$ cat src/rtl/seq_detect_fsm.sv
// seq_detect_fsm: serial WIDTH-bit pattern detector (KMP transitions fixed at elaboration) with saturating match counter.
// Define FAULT_INJECT_EN to add stuck-at forcing of one next-state bit.
module seq_detect_fsm #(
  parameter int WIDTH = 4,
  parameter logic [WIDTH-1:0] PATTERN = 4'b1011,
  parameter bit OVERLAP = 1'b1,
  parameter int CNT_W = 8,
  parameter int SW = $clog2(WIDTH)
) (
  input  logic             clock,
  input  logic             reset,
  input  logic             en,
  input  logic             a,
  input  logic             clear,
  input  logic             fault_en,
  input  logic [SW-1:0]    fault_bit,
  input  logic             fault_val,
  output logic             match,
  output logic [SW-1:0]    state,
  output logic [CNT_W-1:0] match_count
);
  localparam int NS = 2 ** SW;
  function automatic bit pbit(int i);
    logic [WIDTH-1:0] t;
    t = PATTERN >> i;
    return t[0];
  endfunction
  // Longest suffix of (first k pattern bits, then b) that is a proper prefix of the pattern.
  function automatic int kmp_next(int k, bit b);
    int best;
    int pos;
    bit ok;
    bit c;
    best = 0;
    for (int l = 1; l < WIDTH; l++) begin
      if (l <= k + 1) begin
        ok = 1'b1;
        for (int j = 0; j < l; j++) begin
          pos = k + 1 - l + j;
          c = (pos == k) ? b : pbit(WIDTH - 1 - pos);
          if (c != pbit(WIDTH - 1 - j)) ok = 1'b0;
        end
        if (ok) best = l;
      end
    end
    return best;
  endfunction
  logic [SW-1:0] nxt0 [NS];
  logic [SW-1:0] nxt1 [NS];
  genvar s;
  for (s = 0; s < NS; s++) begin : g_tab
    localparam int N0 = (s < WIDTH) ? kmp_next(s, 1'b0) : 0;
    localparam int N1 = (s < WIDTH) ? kmp_next(s, 1'b1) : 0;
    assign nxt0[s] = SW'(N0);
    assign nxt1[s] = SW'(N1);
  end
  logic [SW-1:0]    state_q, state_d, raw_d;
  logic             match_q, match_d;
  logic [CNT_W-1:0] cnt_q, cnt_d;
  logic             legal, hit;
`ifdef FAULT_INJECT_EN
  logic [SW-1:0]    mask;
`else
  logic             unused_fault;
  assign unused_fault = ^{fault_en, fault_bit, fault_val};
`endif
  always_comb begin
    legal = {1'b0, state_q} < (SW + 1)'(WIDTH);
    hit = en && legal && state_q == SW'(WIDTH - 1) && a == PATTERN[0];
    raw_d = !legal ? '0 : !en ? state_q : (hit && !OVERLAP) ? '0 : a ? nxt1[state_q] : nxt0[state_q];
`ifdef FAULT_INJECT_EN
    mask = fault_en ? SW'(1) << fault_bit : '0;
    state_d = (raw_d & ~mask) | ({SW{fault_val}} & mask);
`else
    state_d = raw_d;
`endif
    match_d = hit;
    cnt_d = clear ? '0 : (hit && cnt_q != '1) ? cnt_q + 1'b1 : cnt_q;
  end
  always_ff @(posedge clock) begin
    if (reset) begin
      state_q <= '0;
      match_q <= 1'b0;
      cnt_q <= '0;
    end else begin
      state_q <= state_d;
      match_q <= match_d;
      cnt_q <= cnt_d;
    end
  end
  assign state = state_q;
  assign match = match_q;
  assign match_count = cnt_q;
endmodule

$ cat config.mk
export PLATFORM = ihp-sg13g2
export DESIGN_NAME = seq_detect_fsm
export DESIGN_NICKNAME = d
export VERILOG_FILES = /design/src/rtl/seq_detect_fsm.sv
export SDC_FILE = /design/constraint.sdc
export NUM_CORES = 1
export LEC_CHECK = 0
export ABC_AREA = 1
export ABC_CLOCK_PERIOD_IN_PS = 1200
export BUFFER_PORTS_ARGS = -buffer_cell sg13g2_buf_2
export CAP_MARGIN = 20
export CORE_AREA = 20 20 83 86
export CTS_BUF_LIST = sg13g2_buf_4
export DETAILED_ROUTE_END_ITERATION = 16
export DIE_AREA = 0 0 103 106
export HOLD_SLACK_MARGIN = 0.15
export PLACE_DENSITY = 0.49
export SLEW_MARGIN = 10
export SYNTH_ARGS = -nofsm -noshare
export SYNTH_HDL_FRONTEND = slang
export SYNTH_SLANG_ARGS = --single-unit
$ cat constraint.sdc
create_clock -name clock -period 1.2 [get_ports clock]
set_clock_uncertainty 0.1 [all_clocks]
set_input_delay 0.24 -clock clock [delete_from_list [all_inputs] [get_ports clock]]
set_output_delay 0.24 -clock clock [all_outputs]
set_load 0.005 [all_outputs]
==> results of run 1 <==
==> cells in the mapped netlist <==
| cell | number | area (um2) |
|---|---|---|
| sg13g2_a21oi_1 | 7 | 63.5 |
| sg13g2_a22oi_1 | 1 | 10.8 |
| sg13g2_and2_1 | 2 | 18.1 |
| sg13g2_buf_2 | 1 | 9.07 |
| sg13g2_dfrbpq_1 | 11 | 539 |
| sg13g2_inv_1 | 10 | 54.4 |
| sg13g2_nand2_1 | 14 | 102 |
| sg13g2_nand2_2 | 2 | 21.8 |
| sg13g2_nand3_1 | 6 | 54.4 |
| sg13g2_nand4_1 | 1 | 10.9 |
| sg13g2_nor2_1 | 6 | 43.5 |
| sg13g2_nor2b_1 | 2 | 18.1 |
| sg13g2_nor3_1 | 2 | 18.1 |
| sg13g2_nor3_2 | 1 | 16.3 |
| sg13g2_o21ai_1 | 2 | 18.1 |
| sg13g2_tiehi | 1 | 7.26 |
| sg13g2_xnor2_1 | 3 | 43.5 |
==> logic make-up after synthesis <==
logic type,after synthesis
simple gates,36
flops,11
buf+inv,11
compound gates,10
xor+xnor,3
other cells,1
==> sequential cells by signal, summed over array words and instances (netlist names) <==
name and count:
state 2, match 1, match_count 8
==> worst register-to-register path, delay by kind of cell, from the launching register on <==
family,cells,stage delay (ns)
simple gates,7,0.64
flops,1,0.23
==> power groups by stage <==
stage,sequential (W),clock (W),combinational (W)
global route,0.000500,0.000206,0.0000278
finish,0.000501,0.000178,0.0000242
CTS,0.000501,0.000187,0.0000243
floorplan,0.000507,0,0.0000114
detailed placement,0.000508,0,0.0000223
global placement,0.000507,0,0.0000221
==> routing by layer <==
layer   track usage (%)  up-vias  routed length, um
Metal5                0        -                  0
Metal2             6.57      208               1050
Metal3             4.18        2                784
Metal4                0        0                  9
Metal1                -      293                  -
==> cell usage in the layout, fill, tap and decap left out <==
cell	instances
sg13g2_buf_4	3
sg13g2_a21oi_1	7
sg13g2_nor2b_1	1
sg13g2_buf_1	3
sg13g2_nor3_1	2
sg13g2_o21ai_1	2
sg13g2_nor2b_2	1
sg13g2_dlygate4sd3_1	1
sg13g2_tiehi	11
sg13g2_nor2_1	6
sg13g2_and2_1	2
sg13g2_nand2_2	2
sg13g2_inv_1	10
sg13g2_xnor2_1	3
sg13g2_nand4_1	1
sg13g2_nand2_1	14
sg13g2_buf_2	15
sg13g2_a22oi_1	1
sg13g2_nor3_2	1
sg13g2_nand3_1	6
sg13g2_inv_2	1
sg13g2_dfrbpq_1	11
==> metrics by stage <==
| step | hold slack, ns | instance area [um2] | util, % |
|---|---|---|---|
| 2_1_floorplan | 0.190 | 1120 | - |
| 3_3_place_gp | 0.199 | 1270 | 33.7 |
| 3_5_place_dp | 0.207 | 1270 | 33.7 |
| 4_1_cts | 0.187 | 1340 | 35.4 |
| 5_1_grt | 0.184 | 1340 | 35.5 |
| 6_report | 0.189 | 1340 | 35.5 |
==> repair_timing <==
action / CTS / global route
resized for setup: 0 / 2
endpoints found under the hold margin: 1 / 0
setup endpoints to repair: 0 / 6
hold buffers: 1 / 0
==> final timing paths <==
path / end / cells past startpoint
max: match_count[4] / 5
min: state[0] / 3
max reg2reg: match_count[6] / 7
min reg2reg: match_count[7] / 2
==> final cells by class <==
cell class / instances / area [um2] / share of cell area [%]
Multi-Input combinational cell: 49 / 443 / 33.0
Inverter: 10 / 56.2 / 4.19
Sequential cell: 11 / 539 / 40.2
Clock buffer: 3 / 43.5 / 3.25
Timing Repair Buffer: 19 / 174 / 13.0
Tie cell: 11 / 79.8 / 5.95
Clock inverter: 1 / 5.44 / 0.406
==> impl_metrics.prom, run 1 <==
# TYPE chip_impl_metric gauge
chip_impl_metric{name="drt_iter0_markers",unit=""} 35
chip_impl_info{name="holdCritStartpoint",value="en"} 1
chip_impl_metric{name="drv_fanout",unit=""} 0
chip_impl_metric{name="sequential_power_share",unit="%"} 71.3
chip_impl_metric{name="logic_pwr_share",unit="%"} 3.4
chip_impl_info{name="hold_class",value="input port to flop"} 1
chip_impl_metric{name="post-cts-setup-buffer-count",unit=""} 0
chip_impl_metric{name="cts_sinks",unit=""} 11
chip_impl_info{name="critical_register_to_register_path_startpoint",value="match_count[2]"} 1
chip_impl_metric{name="dp_cells",unit=""} 99
chip_impl_metric{name="p_switching",unit="W"} 0.0000987
chip_impl_metric{name="drive_gt1_share",unit="%"} 22.1
chip_impl_metric{name="core-area",unit="um2"} 3770
chip_impl_info{name="largest_delay_contributor_family_on_the_critical_path",value="buffers and inverters"} 1
chip_impl_metric{name="yosysWarningCount",unit=""} 1
chip_impl_metric{name="insertion_delay",unit="ns"} 0.17
chip_impl_metric{name="cp.required",unit="ns"} 1.15
chip_impl_metric{name="compound_cell_area_share_of_the_yosys_netlist",unit="%"} 8.82
chip_impl_metric{name="postRouteWirelength",unit="um"} 1840
chip_impl_info{name="worst_setup_path_start_kind",value="input port"} 1
chip_impl_info{name="main_combinational_cell_family_by_area_after_synthesis",value="simple AND/OR/NAND/NOR gates"} 1
chip_impl_metric{name="port_buffers",unit=""} 15
chip_impl_info{name="crit_path_top_delay_cell",value="sg13g2_dlygate4sd3_1"} 1
chip_impl_metric{name="timing.critical_path.buf_inv",unit=""} 3
chip_impl_metric{name="critical_path.max_fanout",unit=""} 5
chip_impl_info{name="run_status",value="finished, final reports clean"} 1
chip_impl_metric{name="grt_use_total",unit="%"} 2.60
chip_impl_metric{name="grt_antenna_before_repair",unit=""} 0
chip_impl_metric{name="setup.reg_to_reg.worst_slack",unit="ns"} 0.13
chip_impl_metric{name="synth_xor_xnor_area_share",unit="%"} 4.15
chip_impl_metric{name="grt_max_degree",unit=""} 7
chip_impl_metric{name="report.final.slew_viol_count",unit=""} 0
chip_impl_info{name="worst_setup_path_startpoint",value="reset"} 1
chip_impl_metric{name="n_tap_cell",unit=""} 0
chip_impl_info{name="setup.worst_path.class",value="input port to flop"} 1
chip_impl_metric{name="initial_core_util",unit="%"} 27.8
chip_impl_metric{name="maxCapViolations",unit=""} 0
chip_impl_metric{name="post-route-min-period",unit="ns"} 1.08
chip_impl_metric{name="power.clock.fraction",unit="%"} 25.3
chip_impl_metric{name="final_min_period_over_clock_period",unit="%"} 89.9
chip_impl_metric{name="detail_placement_hpwl",unit="um"} 1480
chip_impl_info{name="tritoncts",value="built"} 1
chip_impl_metric{name="grt_pass1_vias",unit=""} 502
chip_impl_metric{name="worst_slack",unit="ns"} 0.121
chip_impl_info{name="rsz0062_at_grt",value="no"} 1
chip_impl_metric{name="wl_per_cell",unit="um"} 17.7
chip_impl_metric{name="cts.reportedPaths.clkPinSlew",unit="ns"} 0.05
chip_impl_metric{name="final_net_count",unit=""} 114
chip_impl_metric{name="number_of_standard_cells_in_the_layout_taps_in_and_fillers_out",unit=""} 104
chip_impl_metric{name="setup_viol",unit=""} 0
chip_impl_metric{name="cp.arrival",unit="ns"} 1.03
chip_impl_metric{name="clk_path_buf_depth",unit=""} 2
chip_impl_metric{name="dp_worst_setup_slack",unit="ns"} 0.0432
chip_impl_metric{name="first_pass_iters",unit=""} 4
chip_impl_metric{name="yosys.cell_types.count",unit=""} 17
chip_impl_metric{name="tightest_slew",unit="ns"} 0.183
chip_impl_metric{name="fill_cells",unit=""} 262
chip_impl_metric{name="report.power.total",unit="W"} 0.000703
chip_impl_metric{name="die_w",unit="um"} 103
chip_impl_metric{name="die_height",unit="um"} 106
chip_impl_metric{name="synth_simple_gate_area_share",unit="%"} 28.9
chip_impl_metric{name="postSynthRegisterBits",unit=""} 11
chip_impl_metric{name="cpPeakStageDelay",unit="ns"} 0.36
chip_impl_metric{name="route.vias.total",unit=""} 503
chip_impl_metric{name="fmax",unit="MHz"} 927
chip_impl_metric{name="netlist_instances",unit=""} 72
chip_impl_metric{name="cts_htree_levels",unit=""} 1
chip_impl_metric{name="gp_congestion",unit=""} 0.485
chip_impl_metric{name="intPower",unit="W"} 0.000604
chip_impl_metric{name="netSwitchingFraction",unit="%"} 14.0
chip_impl_metric{name="placement_rows",unit=""} 16
chip_impl_metric{name="slew-limit-headroom",unit="%"} 92.7
chip_impl_metric{name="flow.area_growth_from_synthesis",unit="%"} 27.9
chip_impl_metric{name="final_antenna_net_count",unit=""} 0
chip_impl_metric{name="syn_avg_cell_area",unit="um2"} 14.6
chip_impl_info{name="crit_path_cell_trace",value="dlygate4sd3_1 > buf_2 > nor2_1 > inv_2 > a21oi_1"} 1
chip_impl_metric{name="global_route.overflow_total",unit=""} 0
chip_impl_metric{name="power_density",unit="nW/um2"} 524
chip_impl_metric{name="number_of_antenna_repair_diodes",unit=""} 0
chip_impl_metric{name="synth_mux_area_share",unit="%"} 0
chip_impl_metric{name="synth_seq_area_share",unit="%"} 51.4
chip_impl_metric{name="drc",unit=""} 0
chip_impl_metric{name="avgViaCountPerCell",unit=""} 4.84
chip_impl_metric{name="fin_tns_setup",unit="ns"} 0
chip_impl_metric{name="num_io_pins",unit=""} 20
chip_impl_metric{name="grt_pass1_wl",unit="um"} 3000
chip_impl_metric{name="synth.cell_area",unit="um2"} 1050
chip_impl_metric{name="finalHoldViolCount",unit=""} 0
chip_impl_metric{name="ir_worst_vdd",unit="uV"} 1620
chip_impl_info{name="cp-end-kind",value="flop"} 1
chip_impl_info{name="cts_root_buf",value="sg13g2_buf_4"} 1
chip_impl_metric{name="leakage",unit="nW"} 152
chip_impl_metric{name="design.die.area",unit="um2"} 10900
chip_impl_metric{name="tritoncts.num_buffers",unit=""} 3
Power figures use the tool's default switching activity.
==> run 2: changes to the inputs <==
--- a/config.mk
+++ b/config.mk
@@ -10,7 +10,6 @@
 export BUFFER_PORTS_ARGS = -buffer_cell sg13g2_buf_2
 export CAP_MARGIN = 20
 export CORE_AREA = 20 20 83 86
-export CTS_BUF_LIST = sg13g2_buf_4
 export DETAILED_ROUTE_END_ITERATION = 16
 export DIE_AREA = 0 0 103 106
 export HOLD_SLACK_MARGIN = 0.15
==> run 2 against run 1 <==
Fmax is 1.0% lower. Worst hold slack worse by 0.00083 ns. Non-clock buffer count unchanged. Combinational power about the same. Clock power decreased by 24%. Setup slack got worse by 0.011 ns. Register-to-register slack worse by 0.02 ns. Largest power group unchanged.
==> impl_metrics.prom, run 2 (synthesized netlist as in run 1, its figures left out) <==
# TYPE chip_impl_metric gauge
chip_impl_info{name="run_status",value="finished, final reports clean"} 1
chip_impl_metric{name="avgViaCountPerCell",unit=""} 4.83
chip_impl_metric{name="critical_path.max_fanout",unit=""} 5
chip_impl_info{name="largest_delay_contributor_family_on_the_critical_path",value="buffers and inverters"} 1
chip_impl_metric{name="fin_tns_setup",unit="ns"} 0
chip_impl_metric{name="whs",unit="ns"} 0.189
chip_impl_metric{name="metal4WireLength",unit="um"} 0
chip_impl_metric{name="wl_per_cell",unit="um"} 17.9
chip_impl_metric{name="final_cell_area",unit="um2"} 1330
chip_impl_metric{name="cpPeakStageDelay",unit="ns"} 0.36
chip_impl_info{name="tritoncts",value="built"} 1
chip_impl_metric{name="die_w",unit="um"} 103
chip_impl_metric{name="timing.critical_path.buf_inv",unit=""} 3
chip_impl_metric{name="design.die.area",unit="um2"} 10900
chip_impl_metric{name="maxCapViolations",unit=""} 0
chip_impl_metric{name="setup_viol",unit=""} 0
chip_impl_metric{name="global_route.overflow_total",unit=""} 0
chip_impl_metric{name="final_net_count",unit=""} 114
chip_impl_info{name="holdCritStartpoint",value="clear"} 1
chip_impl_metric{name="tightest_slew",unit="ns"} 0.185
chip_impl_metric{name="clk_path_buf_depth",unit=""} 2
chip_impl_metric{name="n_tap_cell",unit=""} 0
chip_impl_metric{name="leakage",unit="nW"} 152
chip_impl_metric{name="drt_iter0_markers",unit=""} 36
chip_impl_metric{name="flow.area_growth_from_synthesis",unit="%"} 26.5
chip_impl_metric{name="cts_htree_levels",unit=""} 1
chip_impl_metric{name="insertion_delay",unit="ns"} 0.17
chip_impl_info{name="setup.worst_path.class",value="input port to flop"} 1
chip_impl_metric{name="detail_placement_hpwl",unit="um"} 1480
chip_impl_info{name="crit_path_top_delay_cell",value="sg13g2_dlygate4sd3_1"} 1
chip_impl_metric{name="die_height",unit="um"} 106
chip_impl_metric{name="num_io_pins",unit=""} 20
chip_impl_metric{name="postRouteWirelength",unit="um"} 1860
chip_impl_info{name="critical_register_to_register_path_startpoint",value="match_count[0]"} 1
chip_impl_metric{name="wirelength_metal2",unit="um"} 1070
chip_impl_metric{name="placement_rows",unit=""} 16
chip_impl_metric{name="post_dp_cell_area",unit="um2"} 1270
chip_impl_metric{name="final_min_period_over_clock_period",unit="%"} 90.8
chip_impl_metric{name="cts.reportedPaths.clkPinSlew",unit="ns"} 0.07
chip_impl_metric{name="metal3_wirelength",unit="um"} 790
chip_impl_metric{name="drive_gt1_share",unit="%"} 23.1
chip_impl_metric{name="grt_pass1_vias",unit=""} 503
chip_impl_metric{name="core-area",unit="um2"} 3770
chip_impl_metric{name="cts_sinks",unit=""} 11
chip_impl_metric{name="largest_reg_flops",unit=""} 8
chip_impl_metric{name="grt_pass1_wl",unit="um"} 2970
chip_impl_metric{name="finalHoldViolCount",unit=""} 0
chip_impl_info{name="worst_setup_path_start_kind",value="input port"} 1
chip_impl_info{name="hold_class",value="input port to flop"} 1
chip_impl_metric{name="grt_antenna_before_repair",unit=""} 0
chip_impl_info{name="worst_setup_path_startpoint",value="reset"} 1
chip_impl_metric{name="drc",unit=""} 0
chip_impl_metric{name="grt_use_total",unit="%"} 2.58
chip_impl_metric{name="post-cts-setup-buffer-count",unit=""} 0
chip_impl_metric{name="power_density",unit="nW/um2"} 496
chip_impl_metric{name="initial_core_util",unit="%"} 27.8
chip_impl_info{name="mostFrequentLayoutCells",value="sg13g2_buf_2, sg13g2_nand2_1, sg13g2_tiehi"} 1
chip_impl_metric{name="drv_fanout",unit=""} 0
chip_impl_info{name="cp-end-kind",value="flop"} 1
chip_impl_metric{name="number_of_antenna_repair_diodes",unit=""} 0
chip_impl_metric{name="fmax",unit="MHz"} 917
chip_impl_info{name="leading_cell_type_in_the_layout_fill_and_taps_excluded",value="sg13g2_buf_2"} 1
chip_impl_metric{name="report.final.slew_viol_count",unit=""} 0
chip_impl_metric{name="route.vias.total",unit=""} 502
chip_impl_metric{name="ir_worst_vdd",unit="uV"} 2180
chip_impl_metric{name="slew-limit-headroom",unit="%"} 92.6
chip_impl_metric{name="port_buffers",unit=""} 15
chip_impl_metric{name="cp.arrival",unit="ns"} 1.04
chip_impl_info{name="crit_path_cell_trace",value="dlygate4sd3_1 > buf_2 > nor2_1 > inv_2 > a21oi_1"} 1
chip_impl_metric{name="final_antenna_net_count",unit=""} 0
chip_impl_metric{name="grt_max_degree",unit=""} 7
chip_impl_metric{name="gp_congestion",unit=""} 0.485
chip_impl_metric{name="post-route-min-period",unit="ns"} 1.09
chip_impl_metric{name="tritoncts.num_buffers",unit=""} 3
chip_impl_info{name="rsz0062_at_grt",value="no"} 1
chip_impl_info{name="cts_root_buf",value="sg13g2_buf_2"} 1
chip_impl_metric{name="cp.required",unit="ns"} 1.15
chip_impl_metric{name="first_pass_iters",unit=""} 4
## run 2: changes by cell type in the layout (fill, tap and decap cells not counted)
cell and delta:
sg13g2_buf_2 +3, sg13g2_buf_4 -3, sg13g2_dfrbpq_1 -1, sg13g2_dfrbpq_2 +1
## run 2: metal layers
metal	up-vias	track usage [%]	part of all wire [%]
Metal4	0	0	0
Metal1	291	-	-
Metal3	0	4.21	42
Metal2	211	6.44	58
Metal5	-	0	0
## run 2: timing repair
| item | in CTS | in global routing |
|---|---|---|
| hold endpoints to repair | 1 | 0 |
| gates resized for setup | 0 | 3 |
| hold buffers | 1 | 0 |
| endpoints found under the setup margin | 0 | 8 |
## run 2: tightest hold or removal path: stages
cell	delay (ns)
sg13g2_buf_2	0.05
sg13g2_nor2_1	0.07
sg13g2_nand2_1	0.05
sg13g2_a21oi_1	0.03
## run 2: layout make-up
cell class                 instances  area, um2
fill                             265       2450
sequential                        11        541
multi-input combinational         49        443
timing repair buffer              19        174
tie                               11       79.8
inverter                          10       56.2
clock buffer                       3       27.2
clock inverter                     1       5.44
## run 2: where the power goes
group / internal [W] / switching, W
registers: 0.000496 / 0.00000207
logic: 0.0000107 / 0.0000136
clock network: 0.0000527 / 0.0000829
total: 0.000559 / 0.0000986
## run 2: through the flow
step,util (%),std cells,setup WS (ns),total power [W]
6_report,35.1,104,0.110,0.000658
2_1_floorplan,-,82,0.133,0.000519
4_1_cts,35.0,104,0.0484,0.000663
3_3_place_gp,33.7,99,0.0405,0.000530
3_5_place_dp,33.7,99,0.0432,0.000530
5_1_grt,35.1,104,0.00625,0.000683
## run 2: final timing paths
| kind | endpoint | cells past startpoint | slack [ns] |
|---|---|---|---|
| hold reg to reg | match_count[7] | 2 | 0.22 |
| hold / removal | match_count[5] | 4 | 0.19 |
| setup / recovery | match_count[2] | 5 | 0.11 |
| setup reg to reg | match_count[6] | 7 | 0.11 |
==> run 3: changes to the inputs <==
--- a/config.mk
+++ b/config.mk
@@ -14,6 +14,7 @@
 export DIE_AREA = 0 0 103 106
 export HOLD_SLACK_MARGIN = 0.15
 export PLACE_DENSITY = 0.49
+export SETUP_SLACK_MARGIN = 0.2
 export SLEW_MARGIN = 10
 export SYNTH_ARGS = -nofsm -noshare
 export SYNTH_HDL_FRONTEND = slang
==> run 3 against run 2 <==
Via count up 4.0%. Clock-buffer cell count unchanged. Non-clock buffer count up 9. Flip-flop and latch count unchanged. Power down 0.45%. Routed wire length up 5.2%. Largest cell class unchanged. Combinational power up 6%. Final cell count up 8.7%. Register-to-register slack better by 0.07 ns. Clock power down 4%.
==> impl_metrics.prom, run 3 (synthesized netlist as in run 1, its figures left out) <==
# TYPE chip_impl_metric gauge
chip_impl_metric{name="first_pass_iters",unit=""} 4
chip_impl_metric{name="gp_congestion",unit=""} 0.514
chip_impl_metric{name="slew-limit-headroom",unit="%"} 93.6
chip_impl_metric{name="initial_core_util",unit="%"} 27.8
chip_impl_info{name="rr_endpoint",value="match_count[2]"} 1
chip_impl_info{name="holdCritStartpoint",value="reset"} 1
chip_impl_metric{name="global_route.overflow_total",unit=""} 0
chip_impl_metric{name="clk_path_buf_depth",unit=""} 2
chip_impl_metric{name="port_buffers",unit=""} 15
chip_impl_metric{name="worst_hold_path.num_cells",unit=""} 4
chip_impl_info{name="cts_root_buf",value="sg13g2_buf_2"} 1
chip_impl_metric{name="final_cell_area",unit="um2"} 1430
chip_impl_metric{name="timing.reg2reg.worst_path_depth",unit=""} 6
chip_impl_metric{name="p_switching",unit="W"} 0.0000937
chip_impl_info{name="worst_setup_path_start_kind",value="flop"} 1
chip_impl_metric{name="maxCapViolations",unit=""} 0
chip_impl_metric{name="multi_input_area",unit="um2"} 468
chip_impl_metric{name="metal4WireLength",unit="um"} 30
chip_impl_metric{name="cp.required",unit="ns"} 1.15
chip_impl_metric{name="finalHoldViolCount",unit=""} 0
chip_impl_metric{name="drc",unit=""} 0
chip_impl_metric{name="postRouteWirelength",unit="um"} 1960
chip_impl_metric{name="num_io_pins",unit=""} 20
chip_impl_metric{name="worst_slack",unit="ns"} 0.184
chip_impl_metric{name="flow.area_growth_from_synthesis",unit="%"} 36.0
chip_impl_metric{name="post-route-min-period",unit="ns"} 1.02
chip_impl_metric{name="number_of_antenna_repair_diodes",unit=""} 0
chip_impl_metric{name="intPower",unit="W"} 0.000561
chip_impl_metric{name="final_net_count",unit=""} 123
chip_impl_metric{name="cts_sinks",unit=""} 11
chip_impl_info{name="setup.worst_path.class",value="flop to flop"} 1
chip_impl_metric{name="die_height",unit="um"} 106
chip_impl_info{name="tritoncts",value="built"} 1
chip_impl_info{name="highest_layer",value="Metal4"} 1
chip_impl_metric{name="detail_placement_hpwl",unit="um"} 1410
chip_impl_metric{name="wl_per_cell",unit="um"} 17.4
chip_impl_metric{name="grt_pass1_vias",unit=""} 589
chip_impl_metric{name="critical_path.max_fanout",unit=""} 6
chip_impl_metric{name="tightest_slew",unit="ns"} 0.161
chip_impl_info{name="min_to",value="state[0]"} 1
chip_impl_metric{name="fill_cells",unit=""} 266
chip_impl_metric{name="wirelength_metal2",unit="um"} 1010
chip_impl_metric{name="drive_gt1_share",unit="%"} 31.0
chip_impl_metric{name="netSwitchingFraction",unit="%"} 14.3
chip_impl_metric{name="fmax",unit="MHz"} 984
chip_impl_metric{name="largest_reg_flops",unit=""} 8
chip_impl_info{name="mostFrequentLayoutCells",value="sg13g2_buf_2, sg13g2_inv_1, sg13g2_nand2_1, sg13g2_tiehi, sg13g2_buf_1"} 1
chip_impl_metric{name="grt_max_degree",unit=""} 7
chip_impl_metric{name="final_antenna_net_count",unit=""} 0
chip_impl_metric{name="cp.arrival",unit="ns"} 0.96
chip_impl_info{name="critical_register_to_register_path_startpoint",value="match_count[1]"} 1
chip_impl_metric{name="final_min_period_over_clock_period",unit="%"} 84.6
chip_impl_metric{name="setup.reg_to_reg.worst_slack",unit="ns"} 0.18
chip_impl_metric{name="drt_iter0_markers",unit=""} 24
chip_impl_metric{name="power_density",unit="nW/um2"} 459
chip_impl_metric{name="core-area",unit="um2"} 3770
chip_impl_metric{name="grt_antenna_before_repair",unit=""} 0
chip_impl_metric{name="layout.core_utilization",unit="%"} 37.8
chip_impl_metric{name="design.die.area",unit="um2"} 10900
chip_impl_metric{name="dp_worst_setup_slack",unit="ns"} 0.0495
chip_impl_metric{name="insertion_delay",unit="ns"} 0.17
chip_impl_metric{name="leakage",unit="nW"} 147
chip_impl_metric{name="logic_pwr_share",unit="%"} 4.0
chip_impl_metric{name="placement_rows",unit=""} 16
chip_impl_metric{name="power.clock.fraction",unit="%"} 19.9
chip_impl_metric{name="setup_viol",unit=""} 0
chip_impl_info{name="run_status",value="finished, final reports clean"} 1
chip_impl_metric{name="route.vias.total",unit=""} 522
chip_impl_metric{name="area_taken_by_flip_flops_and_latches",unit="um2"} 548
chip_impl_metric{name="cts_htree_levels",unit=""} 1
chip_impl_metric{name="die_w",unit="um"} 103
chip_impl_metric{name="report.final.slew_viol_count",unit=""} 0
chip_impl_metric{name="grt_use_total",unit="%"} 2.74
chip_impl_metric{name="fin_tns_setup",unit="ns"} 0
chip_impl_metric{name="ir_worst_vdd",unit="uV"} 2000
chip_impl_metric{name="n_tap_cell",unit=""} 0
chip_impl_metric{name="whs",unit="ns"} 0.171
chip_impl_metric{name="tritoncts.num_buffers",unit=""} 3
chip_impl_metric{name="metal3_wirelength",unit="um"} 921
chip_impl_info{name="rsz0062_at_grt",value="yes"} 1
chip_impl_metric{name="drv_fanout",unit=""} 0
chip_impl_info{name="leading_cell_type_in_the_layout_fill_and_taps_excluded",value="sg13g2_buf_2"} 1
chip_impl_metric{name="sequential_power_share",unit="%"} 76.2
chip_impl_metric{name="post_dp_cell_area",unit="um2"} 1270
chip_impl_info{name="cp-end-kind",value="flop"} 1
chip_impl_metric{name="grt_pass1_wl",unit="um"} 3170
chip_impl_info{name="hold_class",value="input port to flop"} 1
chip_impl_metric{name="avgViaCountPerCell",unit=""} 4.62
chip_impl_metric{name="cts.reportedPaths.clkPinSlew",unit="ns"} 0.07
==> run 3: power by group through the flow <==
stage	Clock, W	Sequential (W)	Combinational (W)
after floorplan	0	0.000508	0.0000117
after global placement	0	0.000508	0.0000219
after detailed placement	0	0.000508	0.0000219
after CTS	0.000138	0.000498	0.0000256
after global routing	0.000154	0.000497	0.0000306
final	0.000130	0.000499	0.0000259
==> run 3: layout make-up <==
| type | instances | share of cell area [%] |
|---|---|---|
| clock buffers | 3 | 1.91 |
| clock inverters | 1 | 0.382 |
| inverters | 10 | 3.82 |
| multi-input cells | 49 | 32.8 |
| flip-flops and latches | 11 | 38.4 |
| tie cells | 11 | 5.60 |
| repair buffers | 28 | 17.0 |
==> run 3: metal layers <==
metal,up-vias,GRT usage [%]
Metal5,-,0
Metal4,0,0
Metal3,4,5.04
Metal2,205,6.02
Metal1,313,-
==> run 3: through the flow <==
stage / total power, W / std cells
final: 0.000655 / 113
after global placement: 0.000530 / 98
after CTS: 0.000662 / 109
after global routing: 0.000682 / 113
after floorplan: 0.000520 / 82
after detailed placement: 0.000530 / 98
==> run 3: worst max-delay path by stage <==
stage	start	to	slack, ns	depth (start not counted)
6_report	match_count[1]	match_count[2]	0.18	6
5_1_grt	match_count[0]	match_count[6]	0.11	7
3_3_place_gp	en	match_count[4]	0.06	7
2_1_floorplan	match_count[1]	match_count[4]	0.17	6
3_5_place_dp	en	match_count[6]	0.05	8
4_1_cts	match_count[0]	match_count[2]	0.19	6
==> run 3: critical path, stage by stage (launching register included) <==
cell	delay, ns
sg13g2_dfrbpq_2	0.22
sg13g2_nand2_2	0.07
sg13g2_nor3_2	0.11
sg13g2_nand4_1	0.15
sg13g2_nand2_2	0.12
sg13g2_nand2_1	0.07
sg13g2_a21oi_1	0.06
==> run 3: what timing repair did <==
item | 4_1_cts | 5_1_grt
gates resized for setup | 5 | 4
gates cloned | 0 | 0
setup endpoints to repair | 8 | 8
hold buffers | 1 | 0
pin swaps | 4 | 4
hold endpoints to repair | 1 | 0
setup buffers | 6 | 4
